## config.mk

```make
export PLATFORM = asap7
export DESIGN_NAME = ext_pipe_unit
export DESIGN_NICKNAME = d
export VERILOG_FILES = /design/src/rtl/ext_pipe_unit.sv
export SDC_FILE = /design/constraint.sdc
export NUM_CORES = 1
export LEC_CHECK = 0
export BUFFER_PORTS_ARGS = -buffer_cell BUFx2_ASAP7_75t_R
export CORE_AREA = 1 1 11.3 11.5
export CORNER = TC
export CTS_BUF_LIST = BUFx16f_ASAP7_75t_R
export DETAILED_ROUTE_END_ITERATION = 6
export DIE_AREA = 0 0 12.3 12.5
export PLACE_DENSITY = 0.84
export SETUP_SLACK_MARGIN = 2.0
export SLEW_MARGIN = 20
export SYNTH_ARGS = -nofsm -noshare
export SYNTH_HDL_FRONTEND = slang
export SYNTH_SLANG_ARGS = --single-unit
```

## constraint.sdc

```tcl
# times in ps, capacitances in fF
create_clock -name clk -period 350 [get_ports clk]
set_input_delay 17.5 -clock clk [delete_from_list [all_inputs] [get_ports clk]]
set_output_delay 17.5 -clock clk [all_outputs]
set_load 1 [all_outputs]
```

## src/rtl/ext_pipe_unit.sv

```systemverilog
// Pipelined immediate-extension unit with a 2-entry result FIFO and valid/ready on both sides.
// Optional feature: define EXT_ILLEGAL_CHK_EN to add per-entry reserved-op flags and the illegal_o port.
module ext_pipe_unit #(
    parameter int IMM_W = 16,
    parameter int OUT_W = 32,
    parameter int TAG_W = 5
) (
    input  logic             clk,
    input  logic             rst_n,
    input  logic             flush,
    input  logic             in_valid,
    output logic             in_ready,
    input  logic [IMM_W-1:0] in_imm,
    input  logic [2:0]       in_op,
    input  logic [TAG_W-1:0] in_tag,
    output logic             out_valid,
    input  logic             out_ready,
    output logic [OUT_W-1:0] out_data,
    output logic [TAG_W-1:0] out_tag
`ifdef EXT_ILLEGAL_CHK_EN
    ,
    output logic             illegal_o
`endif
);

    localparam int DEPTH = 2;

    logic [1:0]       count_reg;
    logic             wr_ptr_reg;
    logic             rd_ptr_reg;
    logic [OUT_W-1:0] data_reg [DEPTH];
    logic [TAG_W-1:0] tag_reg  [DEPTH];

    logic             push;
    logic             pop;
    logic [1:0]       count_next;
    logic [OUT_W-1:0] sext_imm;
    logic [OUT_W-1:0] ext_result;

    assign in_ready  = (count_reg != 2'd2);
    assign out_valid = (count_reg != 2'd0);

    // A flush cycle neither stores the offered beat nor retires the head.
    assign push = in_valid && in_ready && !flush;
    assign pop  = out_valid && out_ready && !flush;

    assign sext_imm = {{(OUT_W-IMM_W){in_imm[IMM_W-1]}}, in_imm};

    always_comb begin
        ext_result = '0;
        case (in_op)
            3'b000:  ext_result = {{(OUT_W-IMM_W){1'b0}}, in_imm};
            3'b001:  ext_result = sext_imm;
            3'b010:  ext_result = {in_imm, {(OUT_W-IMM_W){1'b0}}};
            3'b011:  ext_result = {sext_imm[OUT_W-3:0], 2'b00};
            3'b100:  ext_result = {{(OUT_W-8){1'b0}}, in_imm[7:0]};
            3'b101:  ext_result = {{(OUT_W-8){in_imm[7]}}, in_imm[7:0]};
            default: ext_result = '0;
        endcase
    end

    always_comb begin
        count_next = count_reg;
        if (flush) begin
            count_next = 2'd0;
        end else begin
            case ({push, pop})
                2'b10:   count_next = count_reg + 2'd1;
                2'b01:   count_next = count_reg - 2'd1;
                default: count_next = count_reg;
            endcase
        end
    end

    always_ff @(posedge clk or negedge rst_n) begin
        if (!rst_n) begin
            count_reg  <= 2'd0;
            wr_ptr_reg <= 1'b0;
            rd_ptr_reg <= 1'b0;
        end else begin
            count_reg <= count_next;
            if (flush) begin
                wr_ptr_reg <= 1'b0;
                rd_ptr_reg <= 1'b0;
            end else begin
                if (push) wr_ptr_reg <= ~wr_ptr_reg;
                if (pop)  rd_ptr_reg <= ~rd_ptr_reg;
            end
        end
    end

    // Storage is cleared on reset so the head reads as zero while empty after reset.
    always_ff @(posedge clk or negedge rst_n) begin
        if (!rst_n) begin
            for (int i = 0; i < DEPTH; i++) begin
                data_reg[i] <= '0;
                tag_reg[i]  <= '0;
            end
        end else if (push) begin
            data_reg[wr_ptr_reg] <= ext_result;
            tag_reg[wr_ptr_reg]  <= in_tag;
        end
    end

    assign out_data = data_reg[rd_ptr_reg];
    assign out_tag  = tag_reg[rd_ptr_reg];

`ifdef EXT_ILLEGAL_CHK_EN
    logic ill_reg [DEPTH];

    always_ff @(posedge clk or negedge rst_n) begin
        if (!rst_n) begin
            for (int i = 0; i < DEPTH; i++) ill_reg[i] <= 1'b0;
        end else if (push) begin
            ill_reg[wr_ptr_reg] <= (in_op[2:1] == 2'b11);
        end
    end

    assign illegal_o = out_valid && ill_reg[rd_ptr_reg];
`endif

endmodule
```

==> impl_summary.txt, run 1 <==
----------------------------------------------------
[Status]
  Outcome ... completed

[Pwr]
  Sequential fraction of design power ... 37.6%
  Gate power share ... 32.4%
  P per Cell Area ... 12400 nW/µm²
  Internal power component ... 0.666 mW
  Clock share of power ... 30.1%
  Share of total power consumed by net switching ... 30.0%
  Total power ... 0.951 mW
  Worst VDD drop ... 6.04 mV
  Leakage Power ... 50.4 nW
  Net switching power ... 0.285 mW

[STA]
  Setup Viol. Count Final ... 0
  Final-report max-slew violation count ... 0
  Worst-Margin Slew ... 145 ps
  Setup TNS ... 0 ps
  Clock period minus worst slack ... 296 ps
  Normalized max-slew margin ... 54.8%
  Unrepaired setup endpoints after global routing ... no
  Final Cycle Share ... 84.6%
  Max Clk Rate ... 3380 MHz
  Final clock skew ... 4.62 ps
  Number of hold-slack violations in the final timing report ... 0

[Worst setup path]
  Critical path required time ... 377 ps
  Worst Path Arrival ... 323 ps
  Reg-to-Reg Start ... count_reg[0]
  CP Class ... flop to flop
  Type of destination of the critical path ... flop
  Type of origin of the critical path ... flop
  Launching instance or port of the critical path ... count_reg[0]
  Worst-path fanout max ... 28

[Drt]
  Detailed-route via count ... 4851
  DRC Markers ... 0
  Post-route M2 wirelength ... 428 µm
  DR vias/cell ... 7.24
  Final ANT Viol Nets ... 0
  M3 Routed Length ... 663 µm
  DRC violation total after the first TritonRoute iteration ... 106
  Number of optimization iterations in the first detailed-route pass ... 3
  Routed wire length ... 1.31 mm
  Routed wire length on M4 ... 162 µm
  Routed wirelength normalized by instance count ... 1.95 µm

[Place]
  HPWL reported at the end of detailed placement ... 922 µm
  Buffers on Ports ... 67
  Placer Congestion ... 0.558

[Clocking]
  Maximum level of the CTS H-tree ... 3
  Number of sinks on the clock net ... 78
  Number of buffers inserted during clock tree synthesis ... 9
  Clock Tree Root ... BUFx16f
  Clock tree buffer depth ... 2
  Number of gates resized after CTS ... 0
  CTS tree ... done
  Clock Latency Late Sink ... 48 ps
  Clock slew at the register clock pins of the worst setup and hold paths ... 12 ps

[Global routing]
  Number of global-route vias before repair ... 4386
  Gr usage total ... 10.7%
  Maximum number of pins on one net before global-route repair ... 51
  Overflow left after global routing ... 0
  Wire length of the first global-routing pass ... 2.10 mm

[Synth]
  Combinational family with the most area after synthesis ... compound AO/OA/AOI/OAI gates
  Post-Synthesis Cell Area ... 64.9 µm²
  Main flop type after synthesis ... DFFASRHQNx1
  Average size of a mapped cell ... 0.143 µm²
  Compound-Gate Fraction of Synth Area ... 36.2%
  Gate count after technology mapping ... 455
  Fraction of synthesized cell area in xor and xnor cells ... 0%
  Area fraction in and, or, nand and nor cells after synthesis ... 9.69%
  FFs w/ async S/R, synth ... 100%
  Yosys cell types ... 29
  Fraction of the mapped netlist area in adder cells ... 0%
  Total of flip-flops plus latches after synthesis ... 78
  Sequential share of the synthesized area ... 45.6%
  Yosys warns ... 1

[Die]
  Top-level port count ... 68
  Die area ... 154 µm²
  Number of placement rows ... 38
  Std-Cell Core Area ... 105 µm²
  Effective utilization at floorplan ... 61.6%
  Die width ... 12.3 µm
  Y dimension of the die ... 12.5 µm

[Min path]
  Min-delay src ... in_imm[2]
  Hold WC Path Type ... primary input to flop

[Cells and area]
  Max reg flops ... 64
  Total inserted antenna cells ... 0
  Commonest cells after routing, fill and taps aside ... 100 x OA21x2, 78 x DFFASRHQNx1, 78 x TIEHIx1, 74 x BUFx2, 49 x INVx1
  Syn-to-layout area delta ... 18.3%
  Commonest non-fill, non-tap cell in the layout ... OA21x2
  Total number of nets in the final design ... 619
  Filler instances ... 528
  Share of post-route cells with drive strength above 1 ... 36.0%

[Job]
  Max_cap viols ... 0

----------------------------------------------------
==> what timing repair did <==
action                    in CTS  in global routing
hold endpoints to repair      33                  1
hold buffers                   6                  1
setup buffers                  0                  0
==> per-layer routing <==
layer / share of wire (%) / up-vias / global-route usage, %
M1: - / 1749 / -
M6: 0 / 0 / 0
M2: 33 / 2673 / 24.2
M4: 12 / 52 / 2.67
M3: 51 / 377 / 21.8
M5: 4.0 / 0 / 3.63
M7: 0 / - / 0
==> metrics by stage <==
step / utilization, % / cells / cell area [µm²] / hold slack [ps] / setup slack (ps)
floorplan: - / 532 / 68.2 / -3.66 / 121
global placement: 69.4 / 648 / 73.1 / 43.0 / 65.7
detailed placement: 69.4 / 648 / 73.1 / 42.8 / 61.8
CTS: 72.9 / 669 / 76.7 / 1.22 / 59.2
global route: 72.9 / 670 / 76.8 / 1.50 / 47.7
finish: 72.9 / 670 / 76.8 / 2.59 / 54.1
==> cells by family after synthesis <==
logic type             after synthesis
other                                1
buffers and inverters               85
and+or+nand+nor                     69
AOI/OAI and AO/OA                  222
DFF                                 78
==> Yosys cell counts (7+ instances only) <==
cell type | number | share of area [%]
OA21x2 | 100 | 16
DFFASRHQNx1 | 78 | 46
AO21x1 | 45 | 6.1
INVx1 | 45 | 3.0
NAND2x1 | 40 | 5.4
AOI21x1 | 35 | 6.3
BUFx2 | 23 | 2.6
OAI21x1 | 23 | 4.1
AND3x1 | 10 | 1.3
AND2x2 | 9 | 1.2
AO221x1 | 7 | 1.6
AO32x1 | 7 | 1.3
BUFx3 | 7 | 0.94
BUFx6f | 7 | 1.6
==> worst max-delay path, cell delays in order (launching register included) <==
cell and delay (ps):
DFFASRHQNx1 86, INVx2 14, OA211x2 57, NAND2x2 66, OA21x2 43
==> power by group through the flow <==
stage / Sequential (mW) / Clock [mW] / Combinational [mW]
finish: 0.357 / 0.286 / 0.308
CTS: 0.358 / 0.286 / 0.308
global placement: 0.359 / 0 / 0.302
global route: 0.361 / 0.295 / 0.324
detailed placement: 0.362 / 0 / 0.306
floorplan: 0.356 / 0 / 0.245
==> worst paths after layout <==
| kind | endpoint | slack [ps] | cells past startpoint |
|---|---|---|---|
| max in group asynchronous | data_reg[16] | 240 | 3 |
| min in group asynchronous | data_reg[50] | 3 | 2 |
| hold reg to reg | data_reg[32] | 59 | 1 |
| setup / recovery | data_reg[29] | 54 | 4 |
| setup reg to reg | data_reg[29] | 54 | 4 |
| hold / removal | data_reg[18] | 3 | 3 |
==> cell type report <==
class	instances	area (µm²)	share of cell area, %
multi-input combinational	291	29.8	38.8
clock inverter	6	0.306	0.399
timing repair buffer	85	6.53	8.51
tap	76	2.22	2.89
clock buffer	9	2.89	3.76
tie	78	3.41	4.44
sequential	78	29.6	38.5
inverter	47	2.08	2.72
Power figures use the tool's default switching activity.
==> run 2: changes to the inputs <==
--- a/config.mk
+++ b/config.mk
@@ -5,13 +5,14 @@
 export SDC_FILE = /design/constraint.sdc
 export NUM_CORES = 1
 export LEC_CHECK = 0
+export ABC_AREA = 1
 export BUFFER_PORTS_ARGS = -buffer_cell BUFx2_ASAP7_75t_R
-export CORE_AREA = 1 1 11.3 11.5
+export CORE_AREA = 1 1 12.8 13
 export CORNER = TC
 export CTS_BUF_LIST = BUFx16f_ASAP7_75t_R
 export DETAILED_ROUTE_END_ITERATION = 6
-export DIE_AREA = 0 0 12.3 12.5
-export PLACE_DENSITY = 0.84
+export DIE_AREA = 0 0 13.8 14
+export PLACE_DENSITY = 0.76
 export SETUP_SLACK_MARGIN = 2.0
 export SLEW_MARGIN = 20
 export SYNTH_ARGS = -nofsm -noshare
==> constraint.sdc (replaced) <==
# times in ps, capacitances in fF
create_clock -name clk -period 240 [get_ports clk]
set_input_delay 12 -clock clk [delete_from_list [all_inputs] [get_ports clk]]
set_output_delay 12 -clock clk [all_outputs]
set_load 1 [all_outputs]
==> impl_summary.txt, run 2 <==
----------------------------------------------------
[Status]
  Outcome ... completed (unchanged)

[Die]
  Y dimension of the die ... 14 µm (was 12.5 µm)
  Effective utilization at floorplan ... 51.8% (was 61.6%)
  Die width ... 13.8 µm (was 12.3 µm)
  Top-level port count ... 68 (unchanged)
  Std-Cell Core Area ... 140 µm² (was 105 µm²)
  Die area ... 193 µm² (was 154 µm²)
  Number of placement rows ... 44 (was 38)

[STA]
  Max Clk Rate ... 4230 MHz
  Final clock skew ... 3.28 ps (was 4.62 ps)
  Number of hold-slack violations in the final timing report ... 0 (unchanged)
  Clock period minus worst slack ... 236 ps
  Normalized max-slew margin ... 55.4% (was 54.8%)
  Setup Viol. Count Final ... 0 (unchanged)
  Final Cycle Share ... 98.5%
  Final worst setup slack ... 3.62 ps (was 54.1 ps)
  Worst-Margin Slew ... 143 ps (was 145 ps)
  Final-report max-slew violation count ... 0 (unchanged)
  Setup TNS ... 0 ps (unchanged)
  Worst hold-check slack ... 0.527 ps (was 2.59 ps)
  Unrepaired setup endpoints after global routing ... yes (was no)

[Clocking]
  Number of sinks on the clock net ... 78 (unchanged)
  Clock Tree Root ... BUFx16f (unchanged)
  CTS tree ... done (unchanged)
  Clock Latency Late Sink ... 47 ps (was 48 ps)
  Clock tree buffer depth ... 2 (unchanged)
  Maximum level of the CTS H-tree ... 3 (unchanged)
  Number of buffers inserted during clock tree synthesis ... 9 (unchanged)
  Clock slew at the register clock pins of the worst setup and hold paths ... 11 ps (was 12 ps)

[Synth]
  Compound-Gate Fraction of Synth Area ... 20.5% (was 36.2%)
  Sequential share of the synthesized area ... 40.8% (was 45.6%)
  Yosys cell types ... 26 (was 29)
  Leading cell types by count after synthesis ... 79 x NOR2x1, 78 x DFFASRHQNx1, 75 x INVx1 (was 100 x OA21x2, 78 x DFFASRHQNx1, 45 x AO21x1, 45 x INVx1, 40 x NAND2x1)
  FFs w/ async S/R, synth ... 100% (unchanged)
  Average size of a mapped cell ... 0.138 µm² (was 0.143 µm²)
  Top cells by area, synth ... DFFASRHQNx1 41%, NOR2x1 9.5%, OAI21x1 8.0% (was DFFASRHQNx1 46%, OA21x2 16%, AOI21x1 6.3%)
  Gate count after technology mapping ... 524 (was 455)
  Fraction of the mapped netlist area in adder cells ... 0% (unchanged)
  Yosys warns ... 1 (unchanged)
  Main flop type after synthesis ... DFFASRHQNx1 (unchanged)
  Post-synthesis cell type with the largest combined area ... DFFASRHQNx1 (unchanged)
  Total of flip-flops plus latches after synthesis ... 78 (unchanged)
  Combinational family with the most area after synthesis ... simple AND/OR/NAND/NOR gates (was compound AO/OA/AOI/OAI gates)
  Area share of the leading cell type in the synthesized netlist ... 40.8% (was 45.6%)
  Post-Synthesis Cell Area ... 72.5 µm² (was 64.9 µm²)
  Area fraction in and, or, nand and nor cells after synthesis ... 29.3% (was 9.69%)
  Most common cell in the synthesized netlist ... NOR2x1 (was OA21x2)
  Fraction of synthesized cell area in xor and xnor cells ... 0% (unchanged)

[Place]
  Cell count after placement ... 760 (was 648)
  Buffers on Ports ... 67 (unchanged)
  Placed cell areas ... 84.3 µm² (was 73.1 µm²)
  Pre-CTS worst setup slack ... -8.76 ps (was 61.8 ps)
  Placer Congestion ... 0.559 (was 0.558)
  HPWL reported at the end of detailed placement ... 1.01 mm (was 922 µm)

[Drt]
  DR vias/cell ... 6.28 (was 7.24)
  DRC Markers ... 0 (unchanged)
  Number of optimization iterations in the first detailed-route pass ... 4 (was 3)
  DRC violation total after the first TritonRoute iteration ... 112 (was 106)
  Routed wire length ... 1.44 mm (was 1.31 mm)
  Routed wirelength normalized by instance count ... 1.80 µm (was 1.95 µm)
  Detailed-route via count ... 5028 (was 4851)
  Final ANT Viol Nets ... 0 (unchanged)

[Worst setup path]
  Critical Path, Cell by Cell ... BUFx6f > BUFx6f > AND2x2 > AOI21x1 > BUFx2 (was INVx2 > OA211x2 > NAND2x2 > OA21x2)
  Crit path top cell by count ... BUFx6f
  CP Class ... flop to output port (was flop to flop)
  Worst-path fanout max ... 17 (was 28)
  Worst Path Arrival ... 224 ps (was 323 ps)
  Critical path's largest stage delay ... 59 ps (was 86 ps)
  Critical path required time ... 228 ps (was 377 ps)
  Type of origin of the critical path ... flop (unchanged)
  Type of destination of the critical path ... output port (was flop)
  Slowest cell on the critical path ... DFFASRHQNx1 (unchanged)

[Pwr]
  P per Cell Area ... 15800 nW/µm² (was 12400 nW/µm²)
  Total power ... 1.45 mW (was 0.951 mW)
  Worst VDD drop ... 4.41 mV (was 6.04 mV)
  Leakage Power ... 67.3 nW (was 50.4 nW)

[Cells and area]
  Commonest cells after routing, fill and taps aside ... 78 x DFFASRHQNx1, 78 x TIEHIx1, 76 x INVx1, 70 x BUFx2, 65 x NOR2x1 (was 100 x OA21x2, 78 x DFFASRHQNx1, 78 x TIEHIx1, 74 x BUFx2, 49 x INVx1)
  Max reg flops ... 64 (unchanged)
  Total inserted antenna cells ... 0 (unchanged)
  Share of post-route cells with drive strength above 1 ... 27.3% (was 36.0%)
  Total number of nets in the final design ... 738 (was 619)
  Syn-to-layout area delta ... 26.7% (was 18.3%)
  Post-Layout Inst Area ... 91.8 µm² (was 76.8 µm²)
  Final design utilization ... 65.7% (was 72.9%)
  Non-filler cells in the finished layout ... 801 (was 670)

[Job]
  Max_cap viols ... 0 (unchanged)

[Global routing]
  Maximum number of pins on one net before global-route repair ... 54 (was 51)
  Number of global-route vias before repair ... 4838 (was 4386)
  Gr usage total ... 9.29% (was 10.7%)
  Overflow left after global routing ... 0 (unchanged)
  Wire length of the first global-routing pass ... 2.31 mm (was 2.10 mm)

[Min path]
  Hold WC Path Type ... primary input to flop (unchanged)

----------------------------------------------------
-- run 2: changes by cell type in the layout (fill, tap and decap cells not counted), moves of 10 or more --
| cell | before | now |
|---|---|---|
| NOR3x1 | 1 | 21 |
| NOR2x2 | 0 | 16 |
| BUFx3 | 8 | 33 |
| NOR2x1 | 1 | 65 |
| NAND2x1 | 40 | 58 |
| INVx1 | 49 | 76 |
| OA21x2 | 100 | 0 |
| BUFx6f | 3 | 13 |
| OAI21x1 | 23 | 50 |
| AO21x1 | 45 | 32 |
| AOI21x1 | 35 | 47 |
-- run 2: worst paths after layout --
kind,cells after the start,slack (ps),endpoint,start
setup / recovery,5,4,out_tag[1],rd_ptr_reg
max in group asynchronous,4,175,tag_reg[6],rst_n
setup reg to reg,7,7,data_reg[8],count_reg[1]
hold reg to reg,1,55,tag_reg[8],tag_reg[8]
min in group asynchronous,4,11,data_reg[55],rst_n
hold / removal,3,0.5,data_reg[6],in_imm[4]
-- run 2: cell families (layout without fill, tap and decap cells) --
kind of cell | count (synthesis) | after routing
flip-flops | 78 | 78
other | 1 | 78
buffers and inverters | 110 | 222
AND/OR/NAND/NOR | 201 | 201
AO/OA/AOI/OAI | 134 | 134
-- run 2: layout make-up --
cell class | instances | area (µm²)
flip-flops and latches | 78 | 29.6
clock inverters | 6 | 0.306
well taps | 88 | 2.57
repair buffers | 129 | 12.3
clock buffers | 9 | 2.89
fillers | 684 | 48.0
inverters | 78 | 3.51
multi-input cells | 335 | 37.3
tie cells | 78 | 3.41
-- run 2: power by group --
part | switching (mW) | leakage (nW) | internal (mW) | total (mW)
combinational | 0.267 | 49.1 | 0.230 | 0.497
clock | 0.156 | 4.83 | 0.261 | 0.418
sequential | 0.0711 | 13.4 | 0.468 | 0.540
total | 0.494 | 67.3 | 0.960 | 1.45
-- run 2: what timing repair did --
action / in CTS / in global routing
pin swaps: 1 / 7
endpoints found under the setup margin: 80 / 60
hold endpoints to repair: 99 / 1
gates resized for setup: 9 / 47
hold buffers: 14 / 1
setup buffers: 4 / 2
gates cloned: 4 / 2
-- run 2: routing by layer --
| layer | track usage [%] | part of all wire [%] | wire (µm) |
|---|---|---|---|
| M2 | 20.4 | 35 | 505 |
| M5 | 3.94 | 4.7 | 68 |
| M3 | 18.8 | 52 | 743 |
| M6 | 0 | 0 | 0 |
| M7 | 0 | 0 | 0 |
| M4 | 2.42 | 8.3 | 120 |
-- run 2: critical path, delay by kind of cell (launching register included) --
family	cells	cell delay [ps]
DFF	1	59
and+or+nand+nor	1	27
AOI/OAI and AO/OA	1	11
buffers and inverters	3	75
==> run 3: changes to the inputs <==
--- a/config.mk
+++ b/config.mk
@@ -12,7 +12,7 @@
 export CTS_BUF_LIST = BUFx16f_ASAP7_75t_R
 export DETAILED_ROUTE_END_ITERATION = 6
 export DIE_AREA = 0 0 13.8 14
-export PLACE_DENSITY = 0.76
+export PLACE_DENSITY_LB_ADDON = 0.08
 export SETUP_SLACK_MARGIN = 2.0
 export SLEW_MARGIN = 20
 export SYNTH_ARGS = -nofsm -noshare
==> impl_summary.txt, run 3 (synthesis results as in run 2) <==
----------------------------------------------------
[Status]
  Outcome ... finished with violations (was completed)
  Failing checks ... setup timing

[Worst setup path]
  Slowest cell on the critical path ... DFFASRHQNx1 (unchanged)
  Worst Path Arrival ... 274 ps (was 224 ps)
  Crit path top cell by count ... AOI21x1 (was BUFx6f)
  Critical path required time ... 266 ps (was 228 ps)
  CP Class ... flop to flop (was flop to output port)
  Type of destination of the critical path ... flop (was output port)
  Critical Path, Cell by Cell ... INVx3 > AOI21x1 > AND3x2 > BUFx12f > BUFx3 > AOI21x1 (was BUFx6f > BUFx6f > AND2x2 > AOI21x1 > BUFx2)
  Type of origin of the critical path ... flop (unchanged)
  Worst-path fanout max ... 30 (was 17)
  Critical path's largest stage delay ... 67 ps (was 59 ps)

[Clocking]
  Clock Tree Root ... BUFx16f (unchanged)
  Number of sinks on the clock net ... 78 (unchanged)
  Number of buffers inserted during clock tree synthesis ... 9 (unchanged)
  Clock tree buffer depth ... 2 (unchanged)
  Maximum level of the CTS H-tree ... 3 (unchanged)
  Clock slew at the register clock pins of the worst setup and hold paths ... 11 ps (about the same)
  Clock Latency Late Sink ... 48 ps (was 47 ps)
  CTS tree ... done (unchanged)

[Cells and area]
  Commonest cells after routing, fill and taps aside ... 78 x DFFASRHQNx1, 78 x TIEHIx1, 75 x INVx1, 67 x BUFx2, 58 x NAND2x1 (was 78 x DFFASRHQNx1, 78 x TIEHIx1, 76 x INVx1, 70 x BUFx2, 65 x NOR2x1)
  Max reg flops ... 64 (unchanged)
  Non-filler cells in the finished layout ... 797 (was 801)
  Total inserted antenna cells ... 0 (unchanged)
  Total number of nets in the final design ... 733 (was 738)
  Syn-to-layout area delta ... 27.5% (was 26.7%)
  Filler instances ... 797 (was 684)
  Share of post-route cells with drive strength above 1 ... 28.8% (was 27.3%)
  Final design utilization ... 66.1% (was 65.7%)

[Global routing]
  Gr usage total ... 9.29% (about the same)
  Maximum number of pins on one net before global-route repair ... 79 (was 54)
  Wire length of the first global-routing pass ... 2.31 mm (about the same)
  Number of global-route vias before repair ... 4815 (was 4838)
  Overflow left after global routing ... 0 (unchanged)

[Die]
  Die area ... 193 µm² (unchanged)
  Effective utilization at floorplan ... 51.8% (unchanged)
  Die width ... 13.8 µm (unchanged)
  Std-Cell Core Area ... 140 µm² (unchanged)
  Top-level port count ... 68 (unchanged)
  Y dimension of the die ... 14 µm (unchanged)
  Number of placement rows ... 44 (unchanged)

[Place]
  Cell count after placement ... 759 (was 760)
  HPWL reported at the end of detailed placement ... 985 µm (was 1.01 mm)
  Pre-CTS worst setup slack ... -1.59 ps (was -8.76 ps)
  Buffers on Ports ... 67 (unchanged)
  Placer Congestion ... 0.548 (was 0.559)

[STA]
  Final clock skew ... 3.56 ps (was 3.28 ps)
  Clock period minus worst slack ... 248 ps (was 236 ps)
  Unrepaired setup endpoints after global routing ... yes (unchanged)
  Max Clk Rate ... 4040 MHz (was 4230 MHz)
  Number of hold-slack violations in the final timing report ... 0 (unchanged)
  Final Cycle Share ... 103% (was 98.5%)
  Final-report max-slew violation count ... 0 (unchanged)
  Worst-Margin Slew ... 191 ps (was 143 ps)
  Worst hold-check slack ... 2.10 ps (was 0.527 ps)
  Normalized max-slew margin ... 40.4% (was 55.4%)
  Final worst setup slack ... -7.62 ps (was 3.62 ps)
  Setup Viol. Count Final ... 17 (was 0)

[Drt]
  Routed wire length ... 1.45 mm (was 1.44 mm)
  Number of optimization iterations in the first detailed-route pass ... 2 (was 4)
  Final ANT Viol Nets ... 0 (unchanged)
  Detailed-route via count ... 4948 (was 5028)
  DRC Markers ... 0 (unchanged)
  Routed wirelength normalized by instance count ... 1.82 µm (was 1.80 µm)
  DRC violation total after the first TritonRoute iteration ... 70 (was 112)
  DR vias/cell ... 6.21 (was 6.28)

[Job]
  Max_cap viols ... 0 (unchanged)

[Pwr]
  Worst VDD drop ... 4.57 mV (was 4.41 mV)
  P per Cell Area ... 16100 nW/µm² (was 15800 nW/µm²)
  Leakage Power ... 67.5 nW (was 67.3 nW)

[Min path]
  Hold WC Path Type ... primary input to flop (unchanged)

----------------------------------------------------
## run 3: cell types whose count changed in the layout (fill, tap and decap cells not counted), moves of 2 or more
| cell | previous run | this run |
|---|---|---|
| BUFx2 | 70 | 67 |
| BUFx3 | 33 | 38 |
| BUFx4f | 6 | 2 |
| BUFx6f | 13 | 8 |
| INVx2 | 6 | 8 |
| NOR2x1 | 65 | 53 |
| NOR2x2 | 16 | 28 |
## run 3: cell type report
cell class                      count  area (µm²)  area share, %
Tap cell                           88        2.57           2.78
Tie cell                           78        3.41           3.69
Inverter                           78        3.50           3.79
Clock inverter                      7       0.408          0.442
Timing Repair Buffer              124        12.1           13.1
Clock buffer                        9        2.89           3.12
Sequential cell                    78        29.6           32.0
Multi-Input combinational cell    335        37.9           41.0
## run 3: power by group
group          leakage [nW]  switching [mW]  internal [mW]
clock network          4.96           0.164          0.264
registers              13.4          0.0705          0.468
logic                  49.2           0.274          0.243
## run 3: through the flow
stage / total power, mW / setup TNS [ps] / instance area, µm²
6_report: 1.48 / -65.6 / 92.4
5_1_grt: 1.53 / -140 / 92.4
4_1_cts: 1.44 / 0 / 89.4
3_5_place_dp: 0.997 / -4.86 / 84.2
3_3_place_gp: 0.990 / 0 / 84.2
2_1_floorplan: 0.889 / -77.4 / 77.2
## run 3: critical path: cells and delay by family (launching register included)
kind	cells	cell delay, ps
buffers and inverters	3	77
flip-flops	1	67
AND/OR/NAND/NOR	1	29
AO/OA/AOI/OAI	2	25
## run 3: worst paths after layout
path                              start            to  slack, ps  depth (start not counted)
max                        count_reg[1]  data_reg[59]         -8                          6
min reg2reg                  tag_reg[6]    tag_reg[6]         56                          1
min                           in_tag[4]    tag_reg[4]          2                          4
max reg2reg                count_reg[1]  data_reg[59]         -8                          6
min in group asynchronous         rst_n  data_reg[35]          4                          3
max in group asynchronous         rst_n  count_reg[1]        172                          3
## run 3: what timing repair did
item,in CTS,in global routing
gates cloned,2,3
hold endpoints to repair,35,0
setup buffers,2,1
resized for setup,13,60
hold buffers,15,0
endpoints found under the setup margin,47,64
pin swaps,0,5
## run 3: per-layer routing
layer	track usage (%)	up-vias	wire length, µm
M4	2.34	44	129
M7	0	-	0
M1	-	1916	-
M2	21.5	2756	561
M3	18.4	232	713
M6	0	0	0
M5	3.30	0	47
